`config.mk`:
```
export PLATFORM = asap7
export DESIGN_NAME = dds_wave_gen
export DESIGN_NICKNAME = d
export VERILOG_FILES = /design/src/rtl/dds_pkg.sv /design/src/rtl/sine_quarter_rom.sv /design/src/rtl/dds_wave_gen.sv
export SDC_FILE = /design/constraint.sdc
export NUM_CORES = 1
export LEC_CHECK = 0
export BUFFER_PORTS_ARGS = -buffer_cell BUFx4_ASAP7_75t_R
export CAP_MARGIN = 30
export CORE_UTILIZATION = 35
export CORNER = TC
export CTS_BUF_LIST = BUFx4_ASAP7_75t_R BUFx8_ASAP7_75t_R
export CTS_CLUSTER_DIAMETER = 8
export DETAILED_ROUTE_END_ITERATION = 16
export GPL_TIMING_DRIVEN = 0
export PLACE_DENSITY = 0.49
export SETUP_SLACK_MARGIN = 5.0
export SLEW_MARGIN = 40
export SYNTH_ARGS = -nofsm -noshare
export SYNTH_HDL_FRONTEND = slang
export SYNTH_SLANG_ARGS = --single-unit
```
`constraint.sdc`:
```
# times in ps, capacitances in fF
create_clock -name clk -period 520 [get_ports clk]
set_clock_uncertainty 5 [all_clocks]
set_input_delay 156 -clock clk [delete_from_list [all_inputs] [get_ports clk]]
set_output_delay 156 -clock clk [all_outputs]
set_load 2 [all_outputs]
```
`src/rtl/dds_pkg.sv`:
```
// Shared constants, stage record and quarter-sine table generator for the DDS wave source.
// The table generator runs only at elaboration and so costs no logic.
package dds_pkg;

    localparam int PHASE_W   = 10;
    localparam int LUT_AW    = 8;
    localparam int MAG_W     = 7;
    localparam int WAVE_W    = 8;
    localparam int LUT_DEPTH = 1 << LUT_AW;

    localparam logic [WAVE_W-1:0] SIN_MID = 8'd128;
    localparam logic [WAVE_W-1:0] SQU_HI  = 8'hFF;
    localparam logic [WAVE_W-1:0] SQU_LO  = 8'h00;

    // Phase sample travelling down the pipeline with its overflow flag
    typedef struct packed {
        logic [PHASE_W-1:0] phase;
        logic               ovf;
    } stage_t;

    localparam int     FX_FRAC    = 30;
    localparam longint HALF_PI_FX = 64'sd1686629713;

    // round(127 * sin(pi/2 * (idx + 0.5) / 256)) using a fixed-point Taylor series
    function automatic logic [MAG_W-1:0] quarter_sine(input int idx);
        longint x;
        longint term;
        longint sum;
        x    = (HALF_PI_FX * longint'(2 * idx + 1)) / longint'(2 * LUT_DEPTH);
        term = x;
        sum  = x;
        for (int k = 1; k <= 8; k++) begin
            term = (term * x) >>> FX_FRAC;
            term = -((term * x) >>> FX_FRAC) / longint'((2 * k) * (2 * k + 1));
            sum  = sum + term;
        end
        sum = (sum * 127 + (longint'(1) <<< (FX_FRAC - 1))) >>> FX_FRAC;
        return sum[MAG_W-1:0];
    endfunction

endpackage

```
`src/rtl/sine_quarter_rom.sv`:
```
// 256 x 7 quarter-wave sine magnitude table with registered, enabled read.
// Entries are half-sample offset so mirrored quadrants match exactly.
module sine_quarter_rom
    import dds_pkg::*;
(
    input  logic              clk,
    input  logic              rst_n,
    input  logic              en,
    input  logic [LUT_AW-1:0] addr,
    output logic [MAG_W-1:0]  data
);

    logic [MAG_W-1:0] rom_table [LUT_DEPTH];

    genvar gi;
    generate
        for (gi = 0; gi < LUT_DEPTH; gi++) begin : g_rom
            localparam logic [MAG_W-1:0] ENTRY = quarter_sine(gi);
            assign rom_table[gi] = ENTRY;
        end
    endgenerate

    always_ff @(posedge clk) begin
        if (!rst_n) begin
            data <= '0;
        end else if (en) begin
            data <= rom_table[addr];
        end
    end

endmodule

```
`src/rtl/dds_wave_gen.sv`:
```
// Phase-accumulator DDS producing time-aligned sine, square, triangle and sawtooth.
// Three-stage pipeline: phase register, quarter-sine ROM read, wave shaping.
module dds_wave_gen
    import dds_pkg::*;
#(
    parameter int               ACC_W         = 32,
    parameter logic [ACC_W-1:0] DEFAULT_FWORD = 32'h0100_0000
) (
    input  logic               clk,
    input  logic               rst_n,
    input  logic               en,
    input  logic               fword_load,
    input  logic [ACC_W-1:0]   fword,
    input  logic [PHASE_W-1:0] poff,
    output logic [WAVE_W-1:0]  wave_sin,
    output logic [WAVE_W-1:0]  wave_squ,
    output logic [WAVE_W-1:0]  wave_tri,
    output logic [WAVE_W-1:0]  wave_saw,
    output logic               wave_valid,
    output logic               wrap
);

    logic [ACC_W-1:0]   fword_reg;
    logic [PHASE_W-1:0] poff_reg;
    logic [ACC_W-1:0]   acc_reg;
    logic [ACC_W-1:0]   acc_next;
    logic               ovf_next;
    logic [PHASE_W-1:0] phase_next;
    stage_t             s1_reg;
    stage_t             s2_reg;
    logic [LUT_AW-1:0]  rom_addr;
    logic [MAG_W-1:0]   rom_mag;
    logic [1:0]         fill_reg;
    logic [1:0]         fill_next;

    assign {ovf_next, acc_next} = {1'b0, acc_reg} + {1'b0, fword_reg};
    assign phase_next = acc_reg[ACC_W-1 -: PHASE_W] + poff_reg;
    assign fill_next  = (fill_reg == 2'd3) ? 2'd3 : fill_reg + 2'd1;

    // Odd quadrants walk the quarter table backwards
    assign rom_addr = s1_reg.phase[LUT_AW] ? ~s1_reg.phase[LUT_AW-1:0]
                                           : s1_reg.phase[LUT_AW-1:0];

    // The load uses the old word for this edge's add; the new word applies from the next edge
    always_ff @(posedge clk) begin
        if (!rst_n) begin
            fword_reg <= DEFAULT_FWORD;
            poff_reg  <= '0;
        end else if (fword_load) begin
            fword_reg <= fword;
            poff_reg  <= poff;
        end
    end

    always_ff @(posedge clk) begin
        if (!rst_n) begin
            acc_reg  <= '0;
            s1_reg   <= '0;
            s2_reg   <= '0;
            fill_reg <= '0;
        end else if (en) begin
            acc_reg      <= acc_next;
            s1_reg.phase <= phase_next;
            s1_reg.ovf   <= ovf_next;
            s2_reg       <= s1_reg;
            fill_reg     <= fill_next;
        end
    end

    sine_quarter_rom u_rom (
        .clk   (clk),
        .rst_n (rst_n),
        .en    (en),
        .addr  (rom_addr),
        .data  (rom_mag)
    );

    always_ff @(posedge clk) begin
        if (!rst_n) begin
            wave_sin   <= '0;
            wave_squ   <= '0;
            wave_tri   <= '0;
            wave_saw   <= '0;
            wave_valid <= 1'b0;
            wrap       <= 1'b0;
        end else if (en) begin
            wave_sin   <= s2_reg.phase[PHASE_W-1] ? (SIN_MID - 8'd1 - {1'b0, rom_mag})
                                                  : (SIN_MID + {1'b0, rom_mag});
            wave_squ   <= s2_reg.phase[PHASE_W-1] ? SQU_LO : SQU_HI;
            wave_tri   <= s2_reg.phase[PHASE_W-1] ? ~s2_reg.phase[PHASE_W-2:1]
                                                  : s2_reg.phase[PHASE_W-2:1];
            wave_saw   <= s2_reg.phase[PHASE_W-1:2];
            wave_valid <= (fill_next == 2'd3);
            wrap       <= s2_reg.ovf;
        end else begin
            wave_valid <= 1'b0;
            wrap       <= 1'b0;
        end
    end

endmodule
```
After elaboration in Yosys (flattened, before gate mapping):

Memory sizes are Yosys's and may differ from the RTL's. A register that Yosys moved wholly into a read port is not among the register bits.
Cells that the tools add are included.

* bits in registers: 132
* memory bits (read-only): 1792
* bits of input ports: 46
* output and inout port bits: 34
* logic and storage cells: 32
* memories kept: 1

Memory list
* (no name shown): depth 256, bits a word 7, read ports 1, clocked after memory_dff 1, write ports 0, RTL line sine_quarter_rom.sv:27 `data <= rom_table[addr];`

* add/sub/neg operators: 5
* equal/unequal tests: 2
* mux-type cells: 5
* bitwise operators: 3
* reduce and logical (&&, ||, !) cells: 2

Operator list (count)
* 32-bit by 32-bit adder with 33-bit output: 1
* 8-bit two-way mux: 4
* 8-bit NOT: 2
* 10-bit adder: 1
* 8-bit NOT with 9-bit output: 1
* 8-bit by 7-bit adder with 8-bit output, first input constant: 1
* 7-bit by 7-bit subtractor with 8-bit output, first input constant: 1
* 2-bit equality test, second input constant: 2
* 2-bit by 1-bit adder with 2-bit output, second input constant: 1
* 2-bit two-way mux: 1
* 2-bit AND reduction: 1
* 1-bit logical NOT: 1

Depth between registers and ports, before layout:

Gate-level depths: netlist (run 1).

* depth after elaboration: 3
* mapped depth: 13
* mapped depth without buffers: 12

Modules after synthesis:

A second synthesis (run 1) with hierarchy kept.

* cell total of the unflattened synthesis: 1171
* area total of the unflattened synthesis: 144.881 um^2

By module, submodules not included
* dds_wave_gen: times used 1, cells each 930, area each 119.818 um^2, sequential area each 35.867 um^2
* sine_quarter_rom: times used 1, cells each 241, area each 25.063 um^2, sequential area each 2.041 um^2

Least setup slack after synthesis (run 1):

Ideal clock, no wire load.

* path kind: reg-to-reg
* from: register acc_reg[23]
* to: register s1_reg[10] in the netlist's numbering
* library setup time: 18.0 ps
* arrival: 398.2 ps
* data required time: 497.0 ps
* slack: 98.8 ps
* stages on the path, launching flop included: 14
* buffers on the path: 1
* period minus slack after synthesis: 421.2 ps
* cells stage by stage: DFFHQNx1 -> BUFx2 -> INVx1 -> FAx1 -> INVx1 -> FAx1 -> MAJx2 -> MAJx2 -> MAJx2 -> MAJx2 -> MAJx2 -> MAJx2 -> XNOR2x2 -> OA21x2

* cells in the longest elaborated chain, start to end: 1

Ends and longest elaborated chain
* start: declaration: RTL line dds_wave_gen.sv:25 `logic [ACC_W-1:0] acc_reg;`
* start signal: assignment: RTL line dds_wave_gen.sv:62 `acc_reg <= acc_next;`
* 10-bit adder: RTL line dds_wave_gen.sv:37 `assign phase_next = acc_reg[ACC_W-1 -: PHASE_W] + poff_reg;`
* end: declaration: RTL line dds_wave_gen.sv:29 `stage_t s1_reg;`

Every way passes these cells.
A chain may end at the register's enable or synchronous reset.

Final worst setup path (run 1):

Same ends and word-level chain as after synthesis.

==> results of run 1 <==
==> layer usage <==
layer | GRT usage | wire [µm] | vias up | share of wire
M5 | 0.0185 | 66 | 0 | 0.020
M2 | 0.203 | 1490 | 5638 | 0.45
M7 | 0 | 0 | - | 0
M3 | 0.163 | 1580 | 370 | 0.48
M6 | 0 | 0 | 0 | 0
M1 | - | - | 3980 | -
M4 | 0.0179 | 163 | 78 | 0.049
==> power by group <==
part / internal [W] / total, W / switching [W]
sequential: 0.000327 / 0.000351 / 0.0000239
combinational: 0.000202 / 0.000390 / 0.000188
clock: 0.000128 / 0.000261 / 0.000134
==> worst max-delay path, cell delays in order, from the launching register on <==
cell and delay (ps):
DFFHQNx1 49, BUFx2 35, INVx1 22, FAx1 30
INVx1 21, FAx1 30, MAJx2 38, MAJx2 31
MAJx2 30, MAJx2 31, MAJx2 30, MAJx2 29
XNOR2x2 30, OA21x2 21
==> worst max path at each step <==
stage	endpoint	slack (ps)	depth (start not counted)
5_1_grt	s1_reg[10]	57	13
3_3_place_gp	s1_reg[10]	75	13
6_report	s1_reg[10]	74	13
4_1_cts	s1_reg[10]	72	13
3_5_place_dp	s1_reg[10]	74	13
2_1_floorplan	s1_reg[10]	99	13
==> synthesized netlist by cell type (8+ instances only) <==
cell type / number
MAJx2: 37
XNOR2x2: 49
AO21x1: 54
OAI21x1: 20
OA211x2: 101
OR2x2: 27
NAND2x1: 136
DFFHQNx1: 130
AOI211x1: 16
AND4x1: 14
XOR2x2: 48
AOI21x1: 33
AND2x2: 46
BUFx3: 10
OA21x2: 64
AND3x1: 53
OR3x1: 28
AO221x1: 8
BUFx2: 85
NOR2x1: 23
INVx1: 72
OR4x1: 10
==> stage by stage <==
| step | power, W | hold WS, ps |
|---|---|---|
| CTS | 0.00101 | 47.1 |
| detailed placement | 0.000750 | 49.9 |
| finish | 0.00100 | 46.8 |
| global placement | 0.000752 | 48.6 |
| floorplan | 0.000688 | 46.4 |
| global route | 0.00104 | 49.0 |
==> placed cells by master (no fill, tap or decap), types with 4 or more instances in the layout <==
cell	instances
AND2x2	46
AND3x1	53
AND4x1	14
AO21x1	54
AO221x1	8
AO32x1	5
AOI211x1	16
AOI21x1	33
BUFx2	85
BUFx3	10
BUFx4	81
BUFx6f	4
BUFx8	16
DFFHQNx1	130
INVx1	72
INVx4	4
MAJx2	37
NAND2x1	136
NOR2x1	23
OA211x2	101
OA21x2	64
OA31x2	4
OAI21x1	20
OR2x2	27
OR3x1	28
OR4x1	10
XNOR2x2	49
XOR2x2	48
==> kinds of logic (layout without fill, tap and decap cells) <==
kind of cell,after synthesis,after routing,synth area share
XOR/XNOR,102,102,0.119
buffers and inverters,174,284,0.0827
AND/OR/NAND/NOR,340,340,0.219
AO/OA/AOI/OAI,317,317,0.266
flip-flops,130,130,0.274
adder cells (fa/ha/maj),40,40,0.0395
==> layout make-up <==
class / instances / area (µm²)
clock buffer: 19 / 3.11
clock inverter: 13 / 1.88
tap: 146 / 4.26
timing repair buffer: 78 / 7.96
fill: 2001 / 235
sequential: 130 / 37.9
multi-input combinational: 799 / 89.0
buffer: 102 / 8.30
inverter: 72 / 3.15
==> reports/qor.csv, run 1 <==
stage,metric,value,unit
placement,placed inst area,151,µm²
yosys,Post-Synthesis Mean Instance Area,0.125,µm²
final_layout,diode count,0,
routing,wire length per cell,2.43,µm
die,Die ar.,479,µm²
clock_network,Hold Buf Count CTS,0,
routing,Routed WL,3300,µm
sta,Worst-Margin Slew,112,ps
global_route,Total GRT Usage,0.0828,
clock_network,number of gates resized after CTS,0,
critical_path,Critical Path Start Type,register,
clock_network,clk slew on worst S/H paths,19,ps
pwr,static leakage,137,nW
sta,Hold Fails Final Rpt,0,
clock_network,Clock Root Buffer,BUFx4,
critical_path,r2r setup slk,74,ps
worst_hold_path,Hold Path Class,reg -> reg,
final_layout,"non-filler cells, final",1359,
placement,Detailed Place HPWL,2510,µm
routing,# DRC,0,
yosys,Synth cell types,41,
critical_path,worst r2r dst,s1_reg[10],
sta,Rel. slew slack,0.649,
sta,Setup Viol. Count Final,0,
run,max_cap viols,0,
die,Initial Utilization,0.354,
yosys,Seq cells post-synth,130,
critical_path,Critical Path Fanout Max,8,
clock_network,H-tree depth,4,
global_route,largest net degree at the start of global routing,17,
global_route,GR Overflow Total,0,
global_route,vias in the first global route,9077,
yosys,Syn Inst Count,1103,
worst_hold_path,hold path depth,1,
outcome,outcome,"finished, final reports clean",
clock_network,Clock Latency Late Sink,82,ps
yosys,Syn Nets,1152,
clock_network,CTS tree,done,
critical_path,WS Path Type,reg -> reg,
sta,Slew Limit Fails,0,
sta,RSZ-0062 raised after global routing,no,
yosys,sequential area share after synthesis,0.274,
routing,Iter 0 DRT Violations,207,
critical_path,"Data required, critical path",583,ps
sta,Sum Neg Setup Slack,0,ps
placement,Port Buf Inserts,78,
yosys,share of flip-flops with an asynchronous set or reset,0,
worst_hold_path,hold_sp,fill_reg[1],
critical_path,RR Startpoint,acc_reg[23],
clock_network,post-CTS setup buffer count,0,
final_layout,post-route cell area,156,µm²
critical_path,worst reg2reg path depth,13,
routing,post-DR vias/cell,7.41,
die,Core Region,391,µm²
yosys,synth top area cells,"DFFHQNx1 27%, NAND2x1 8.6%, OA211x2 8.5%",
yosys,"Primary FF master, synth",DFFHQNx1,
clock_network,CTS Buffer Depth,2,
die,# rows,73,
sta,Tmin final,446,ps
yosys,top cell type's share of synthesized area,0.274,
sta,Peak Freq,2.24,GHz
sta,Tcrit/Tclk final,0.858,
die,# IOs,80,
clock_network,Num Clock Sinks,130,
final_layout,NumNets Final,1249,
clock_network,Num CTS Buffers,17,
critical_path,crit path from,acc_reg[23],
yosys,Post-Syn Area,138,µm²
placement,GP Congestion,0.577,
routing,First-pass DRT Iterations,4,
worst_hold_path,WHS Endpoint,fill_reg[0],
routing,ANT nets after route,0,
placement,pre-CTS WS,73.8,ps
final_layout,Area Overhead vs Synth,12.4,%
global_route,first-pass GRT wire length,4970,µm
yosys,YS warnings,1,
die,Die H,21.9,µm
routing,via count,10100,
final_layout,Layout Utilization,0.398,
critical_path,crit end category,register,
die,width of the die,21.9,µm
yosys,post-synth top area cell,DFFHQNx1,
sta,final setup margin,73.7,ps
final_layout,layout cell share with drive strength beyond 1,0.492,
pwr,pwr dens,6440,nW/µm²
critical_path,WP data arrival,509,ps
pwr,maximum VDD drop,1850,µV
placement,dpl cells,1327,
Power figures use the tool's default switching activity.
==> inputs of run 2 (changes only) <==
--- a/config.mk
+++ b/config.mk
@@ -5,6 +5,7 @@
 export SDC_FILE = /design/constraint.sdc
 export NUM_CORES = 1
 export LEC_CHECK = 0
+export ABC_AREA = 1
 export BUFFER_PORTS_ARGS = -buffer_cell BUFx4_ASAP7_75t_R
 export CAP_MARGIN = 30
 export CORE_UTILIZATION = 35
==> run 2 against run 1 <==
Clock power increased by 2%. Highest routed layer unchanged. Non-clock buffer count decreased by 36. Critical path depth decreased by 10. Register-to-register slack improved by 100 ps. Synthesized cell count increased by 8.3%. Final cell count increased by 7.0%. First-iteration DRC count decreased by 55%. Power increased by 1.4%.
==> reports/qor.csv, run 2 <==
stage,metric,value,unit
placement,placed inst area,154,µm²
pwr,maximum VDD drop,2500,µV
routing,Iter 0 DRT Violations,93,
final_layout,Layout fillers,2150,
clock_network,post-CTS setup buffer count,0,
critical_path,WS Path Type,reg -> out,
routing,First-pass DRT Iterations,3,
critical_path,"Data required, critical path",359,ps
global_route,vias in the first global route,9432,
yosys,Post-Synthesis Mean Instance Area,0.118,µm²
pwr,pwr dens,6400,nW/µm²
critical_path,r2r setup slk,177,ps
die,Die ar.,488,µm²
sta,Slew Limit Fails,0,
critical_path,Critical Path Fanout Max,10,
clock_network,Clock Latency Late Sink,83,ps
routing,Routed WL,3430,µm
die,# rows,74,
yosys,YS warnings,1,
critical_path,"delay-heaviest family, CP",buffers and inverters,
die,Die H,22.1,µm
routing,wire length per cell,2.36,µm
critical_path,crit end category,output port,
routing,# DRC,0,
routing,post-DR vias/cell,6.92,
clock_network,Clock Root Buffer,BUFx4,
die,Core Region,400,µm²
worst_hold_path,hold_sp,wave_saw[0],
clock_network,number of gates resized after CTS,0,
placement,Detailed Place HPWL,2780,µm
clock_network,clk slew on worst S/H paths,19,ps
final_layout,"non-filler cells, final",1454,
yosys,share of flip-flops with an asynchronous set or reset,0,
yosys,sequential area share after synthesis,0.268,
worst_hold_path,Hold Path Class,reg -> reg,
yosys,Seq cells post-synth,130,
yosys,top cell type's share of synthesized area,0.268,
critical_path,RR Startpoint,fword_reg[0],
final_layout,NumNets Final,1342,
clock_network,CTS Buffer Depth,2,
critical_path,CP Buf/Inv Count,3,
sta,Peak Freq,2.62,GHz
clock_network,Num CTS Buffers,17,
clock_network,Num Clock Sinks,130,
final_layout,Area Overhead vs Synth,12.3,%
clock_network,H-tree depth,4,
sta,Sum Neg Setup Slack,0,ps
yosys,Syn Inst Count,1195,
critical_path,max incr delay on CP,49,ps
clock_network,CTS tree,done,
critical_path,Critical Path Start Type,register,
die,Initial Utilization,0.353,
critical_path,slowest CP cell,DFFHQNx1,
sta,Tmin final,381,ps
placement,Port Buf Inserts,79,
yosys,"Primary FF master, synth",DFFHQNx1,
critical_path,crit path from,wave_squ[6],
run,max_cap viols,0,
global_route,first-pass GRT wire length,5240,µm
sta,RSZ-0062 raised after global routing,no,
sta,Worst-Margin Slew,85.0,ps
outcome,outcome,"finished, final reports clean",
yosys,Post-Syn Area,141,µm²
global_route,Total GRT Usage,0.0877,
final_layout,layout cell share with drive strength beyond 1,0.319,
final_layout,sequential cell area,37.9,µm²
sta,Hold Fails Final Rpt,0,
critical_path,WP data arrival,220,ps
routing,ANT nets after route,0,
yosys,synth top area cells,"DFFHQNx1 27%, AOI21x1 13%, NAND2x1 9.2%",
sta,Setup Viol. Count Final,0,
yosys,Synth cell types,33,
yosys,Syn Nets,1244,
final_layout,diode count,0,
die,# IOs,80,
yosys,Post-synth top cells,"155 x AOI21x1, 148 x NAND2x1, 130 x DFFHQNx1, 129 x INVx1, 109 x NOR2x1",
clock_network,Hold Buf Count CTS,0,
routing,via count,10100,
placement,dpl cells,1422,
global_route,largest net degree at the start of global routing,17,
final_layout,multi-input combinational cell area,92.5,µm²
sta,Rel. slew slack,0.734,
pwr,static leakage,131,nW
yosys,post-synth top area cell,DFFHQNx1,
placement,GP Congestion,0.583,
die,width of the die,22.1,µm
final_layout,"commonest non-fill, non-tap cells in the layout","155 x AOI21x1, 148 x NAND2x1, 130 x DFFHQNx1",
sta,Tcrit/Tclk final,0.734,
final_layout,"commonest non-fill, non-tap cell in the layout",AOI21x1,
global_route,GR Overflow Total,0,
final_layout,post-route cell area,159,µm²
critical_path,"critical path, cell by cell","INVx1, BUFx2, BUFx4",
yosys,top-count cell post-synth,AOI21x1,
[run 2: report_power, final]
part           total [W]  leakage [nW]  internal (W)  switching (W)
combinational   0.000398          95.2      0.000173       0.000225
sequential      0.000351          29.5      0.000326      0.0000249
clock           0.000267          5.82      0.000124       0.000143
total            0.00102           131      0.000623       0.000393
[run 2: per-layer routing]
metal / vias to the layer above / wire (µm) / global-route usage
M2: 5608 / 1480 / 0.204
M7: - / 0 / 0
M4: 65 / 165 / 0.0235
M1: 4109 / - / -
M6: 0 / 0 / 0
M5: 0 / 60 / 0.0157
M3: 278 / 1720 / 0.181
[run 2: area by class of cell]
cell class,instances,area share
Timing Repair Buffer,79,0.0508
Tap cell,148,0.0272
Clock inverter,15,0.0135
Clock buffer,17,0.0183
Sequential cell,130,0.239
Buffer,65,0.0326
Multi-Input combinational cell,868,0.582
Inverter,132,0.0366
[run 2: final timing paths]
check,depth (start not counted),to
setup / recovery,3,wave_squ[7]
hold / removal,1,wave_saw[0]
setup reg to reg,11,acc_reg[16]
hold reg to reg,1,wave_saw[0]
[run 2: cells by family (layout without fill, tap and decap cells)]
logic type,count (synthesis),count (layout),share of synthesized area
flops,130,130,0.268
xor+xnor,86,86,0.0976
fa+ha+maj,6,6,0.00711
buf+inv,197,308,0.0777
simple gates,335,335,0.214
compound gates,441,441,0.336
[run 2: through the flow]
stage / power (W) / hold slack (ps) / utilization / setup slack, ps
6_report: 0.00102 / 46.7 / 0.397 / 139
3_5_place_dp: 0.000761 / 47.2 / 0.384 / 152
4_1_cts: 0.00102 / 47.1 / 0.397 / 132
2_1_floorplan: 0.000698 / 45.4 / - / 209
3_3_place_gp: 0.000762 / 46.8 / 0.384 / 152
5_1_grt: 0.00105 / 48.6 / 0.397 / 124
==> inputs of run 3 (changes only) <==
--- a/config.mk
+++ b/config.mk
@@ -5,7 +5,7 @@
 export SDC_FILE = /design/constraint.sdc
 export NUM_CORES = 1
 export LEC_CHECK = 0
-export ABC_AREA = 1
+export ABC_AREA = 0
 export BUFFER_PORTS_ARGS = -buffer_cell BUFx4_ASAP7_75t_R
 export CAP_MARGIN = 30
 export CORE_UTILIZATION = 35
==> constraint.sdc (replaced) <==
# times in ps, capacitances in fF
create_clock -name clk -period 360 [get_ports clk]
set_clock_uncertainty 5 [all_clocks]
set_input_delay 108 -clock clk [delete_from_list [all_inputs] [get_ports clk]]
set_output_delay 108 -clock clk [all_outputs]
set_load 2 [all_outputs]
==> run 3 against run 2 <==
The flow now finishes with violations (setup timing). Sequential share of layout area down 0.35 points. Worst hold slack improved by 1.2 ps. Power rose by 45%. Utilization is 1.6 points higher. Via count up 2.9%. Clock power increased by 36%. Wire length decreased by 0.38%. Critical path depth up 10. Die area decreased by 2.0%. Non-clock buffer count is 97 higher. Critical path type is now reg -> reg. Largest power group unchanged.
==> reports/qor.csv, run 3 (synthesized netlist as in run 1, its figures left out) <==
stage,metric,value,unit
routing,Iter 0 DRT Violations,243,
critical_path,crit end category,register,
routing,First-pass DRT Iterations,4,
sta,final setup margin,-42.0,ps
die,# IOs,80,
critical_path,WS Path Type,reg -> reg,
final_layout,diode count,0,
outcome,outcome,"finished, violations left",
clock_network,clk slew on worst S/H paths,18,ps
placement,Detailed Place HPWL,2530,µm
global_route,vias in the first global route,9281,
die,width of the die,21.9,µm
critical_path,"Data required, critical path",423,ps
sta,Sum Neg Setup Slack,-330,ps
critical_path,"critical path, cell by cell","BUFx6f, NOR2x2, FAx1, INVx1, FAx1, MAJx2, MAJx2, MAJx2, MAJx2, MAJx2, MAJx2, XNOR2x2, OA21x2",
clock_network,Num CTS Buffers,17,
critical_path,max incr delay on CP,53,ps
worst_hold_path,WHS Endpoint,fill_reg[0],
routing,Routed WL,3410,µm
routing,# DRC,0,
critical_path,most frequent CP cell,MAJx2,
critical_path,Critical Path Start Type,register,
global_route,first-pass GRT wire length,5100,µm
outcome,failing checks,setup timing,
final_layout,layout cell share with drive strength beyond 1,0.527,
routing,via count,10400,
clock_network,CTS Buffer Depth,2,
clock_network,H-tree depth,4,
routing,post-DR vias/cell,7.29,
critical_path,WP data arrival,465,ps
die,Core Region,391,µm²
critical_path,slowest CP cell,DFFHQNx1,
final_layout,Layout Utilization,0.413,
global_route,Total GRT Usage,0.0850,
global_route,GR Overflow Total,0,
critical_path,r2r setup slk,-42,ps
pwr,pwr dens,9110,nW/µm²
clock_network,CTS tree,done,
die,Die ar.,479,µm²
final_layout,"commonest non-fill, non-tap cell in the layout",NAND2x1,
sta,Tmin final,402,ps
pwr,static leakage,150,nW
sta,Tcrit/Tclk final,1.12,
final_layout,NumNets Final,1311,
clock_network,Num Clock Sinks,130,
routing,ANT nets after route,0,
pwr,"Power, Total",0.00147,W
critical_path,worst reg2reg path depth,13,
worst_hold_path,hold path depth,1,
final_layout,Area Overhead vs Synth,16.7,%
die,# rows,73,
worst_hold_path,Hold Path Class,reg -> reg,
placement,Port Buf Inserts,78,
run,max_cap viols,0,
sta,Rel. slew slack,0.647,
placement,GP Congestion,0.567,
critical_path,Critical Path Fanout Max,2,
die,Initial Utilization,0.354,
sta,RSZ-0062 raised after global routing,yes,
pwr,maximum VDD drop,3130,µV
global_route,largest net degree at the start of global routing,17,
critical_path,worst r2r dst,s1_reg[10],
sta,Worst-Margin Slew,113,ps
critical_path,RR Startpoint,acc_reg[22],
sta,Slew Limit Fails,0,
die,Die H,21.9,µm
clock_network,Hold Buf Count CTS,0,
sta,Setup Viol. Count Final,22,
clock_network,Clock Root Buffer,BUFx4,
final_layout,Layout fillers,2073,
sta,Hold Fails Final Rpt,0,
clock_network,Clock Latency Late Sink,82,ps
sta,Peak Freq,2.49,GHz
worst_hold_path,hold_sp,fill_reg[1],
final_layout,"commonest non-fill, non-tap cells in the layout","134 x NAND2x1, 126 x DFFHQNx1, 101 x OA211x2",
routing,wire length per cell,2.40,µm
[run 3: cell count changes in the layout (fill, tap and decap cells not counted), sizes merged, moves of 15 or more]
| cell | change |
|---|---|
| INV | -60 |
| AND3 | +42 |
| XNOR2 | +31 |
| BUF | +99 |
| OA211 | +66 |
| AND2 | +22 |
| OR3 | +16 |
| AOI21 | -122 |
| NAND2 | -15 |
| AOI211 | +15 |
| NOR2 | -87 |
| OAI21 | -50 |
| MAJ | +34 |
| AO21 | -51 |
[run 3: what timing repair did]
action | 4_1_cts | 5_1_grt
setup endpoints to repair | 26 | 38
resized for setup | 25 | 10
hold endpoints to repair | 0 | 0
pin swaps | 49 | 32
gates cloned | 2 | 1
setup buffers | 51 | 8
[run 3: area by class of cell]
cell class	count	area (µm²)	share of cell area
plain buffers	102	8.85	0.0548
clock buffers	19	3.11	0.0192
clock inverters	12	1.05	0.00650
inverters	72	3.19	0.0198
multi-input cells	800	89.4	0.554
flip-flops and latches	130	38.0	0.235
well taps	146	4.26	0.0264
repair buffers	139	13.6	0.0841
[run 3: stage by stage]
step / setup WS [ps] / cell area [µm²] / cells / hold slack, ps
final: -42.0 / 161 / 1420 / 47.8
after global routing: -53.2 / 161 / 1420 / 49.9
after CTS: -40.2 / 160 / 1411 / 48.6
after detailed placement: -61.3 / 151 / 1327 / 48.6
after global placement: -60.1 / 151 / 1327 / 49.0
after floorplan: -33.6 / 139 / 1103 / 46.4
[run 3: worst max path at each step]
| stage | start | endpoint | slack, ps | cells past startpoint |
|---|---|---|---|---|
| finish | acc_reg[22] | s1_reg[10] | -42 | 13 |
| global route | acc_reg[22] | s1_reg[10] | -53 | 13 |
| CTS | acc_reg[22] | s1_reg[10] | -40 | 13 |
| detailed placement | fword_reg[0] | acc_reg[28] | -61 | 11 |
| global placement | fword_reg[0] | acc_reg[28] | -60 | 11 |
| floorplan | acc_reg[22] | s1_reg[10] | -34 | 13 |
[run 3: worst max-delay path, delay by kind of cell (launching register included)]
kind                       cells  cell delay, ps
buffers and inverters          2              43
xor gates and xnor gates       1              30
and+or+nand+nor                1              11
adders and majority gates      8             224
AOI/OAI and AO/OA              1              21
DFF                            1              53
[run 3: report_power, final]
group | switching [W] | total, W | internal [W]
clock | 0.000183 | 0.000364 | 0.000180
sequential | 0.0000318 | 0.000505 | 0.000474
combinational | 0.000284 | 0.000602 | 0.000318
[run 3: layer usage]
metal | GRT usage | vias up | wire length [µm]
M5 | 0.0154 | 0 | 57
M3 | 0.164 | 441 | 1610
M1 | - | 4101 | -
M7 | 0 | - | 0
M4 | 0.0207 | 63 | 208
M2 | 0.214 | 5748 | 1540
M6 | 0 | 0 | 0
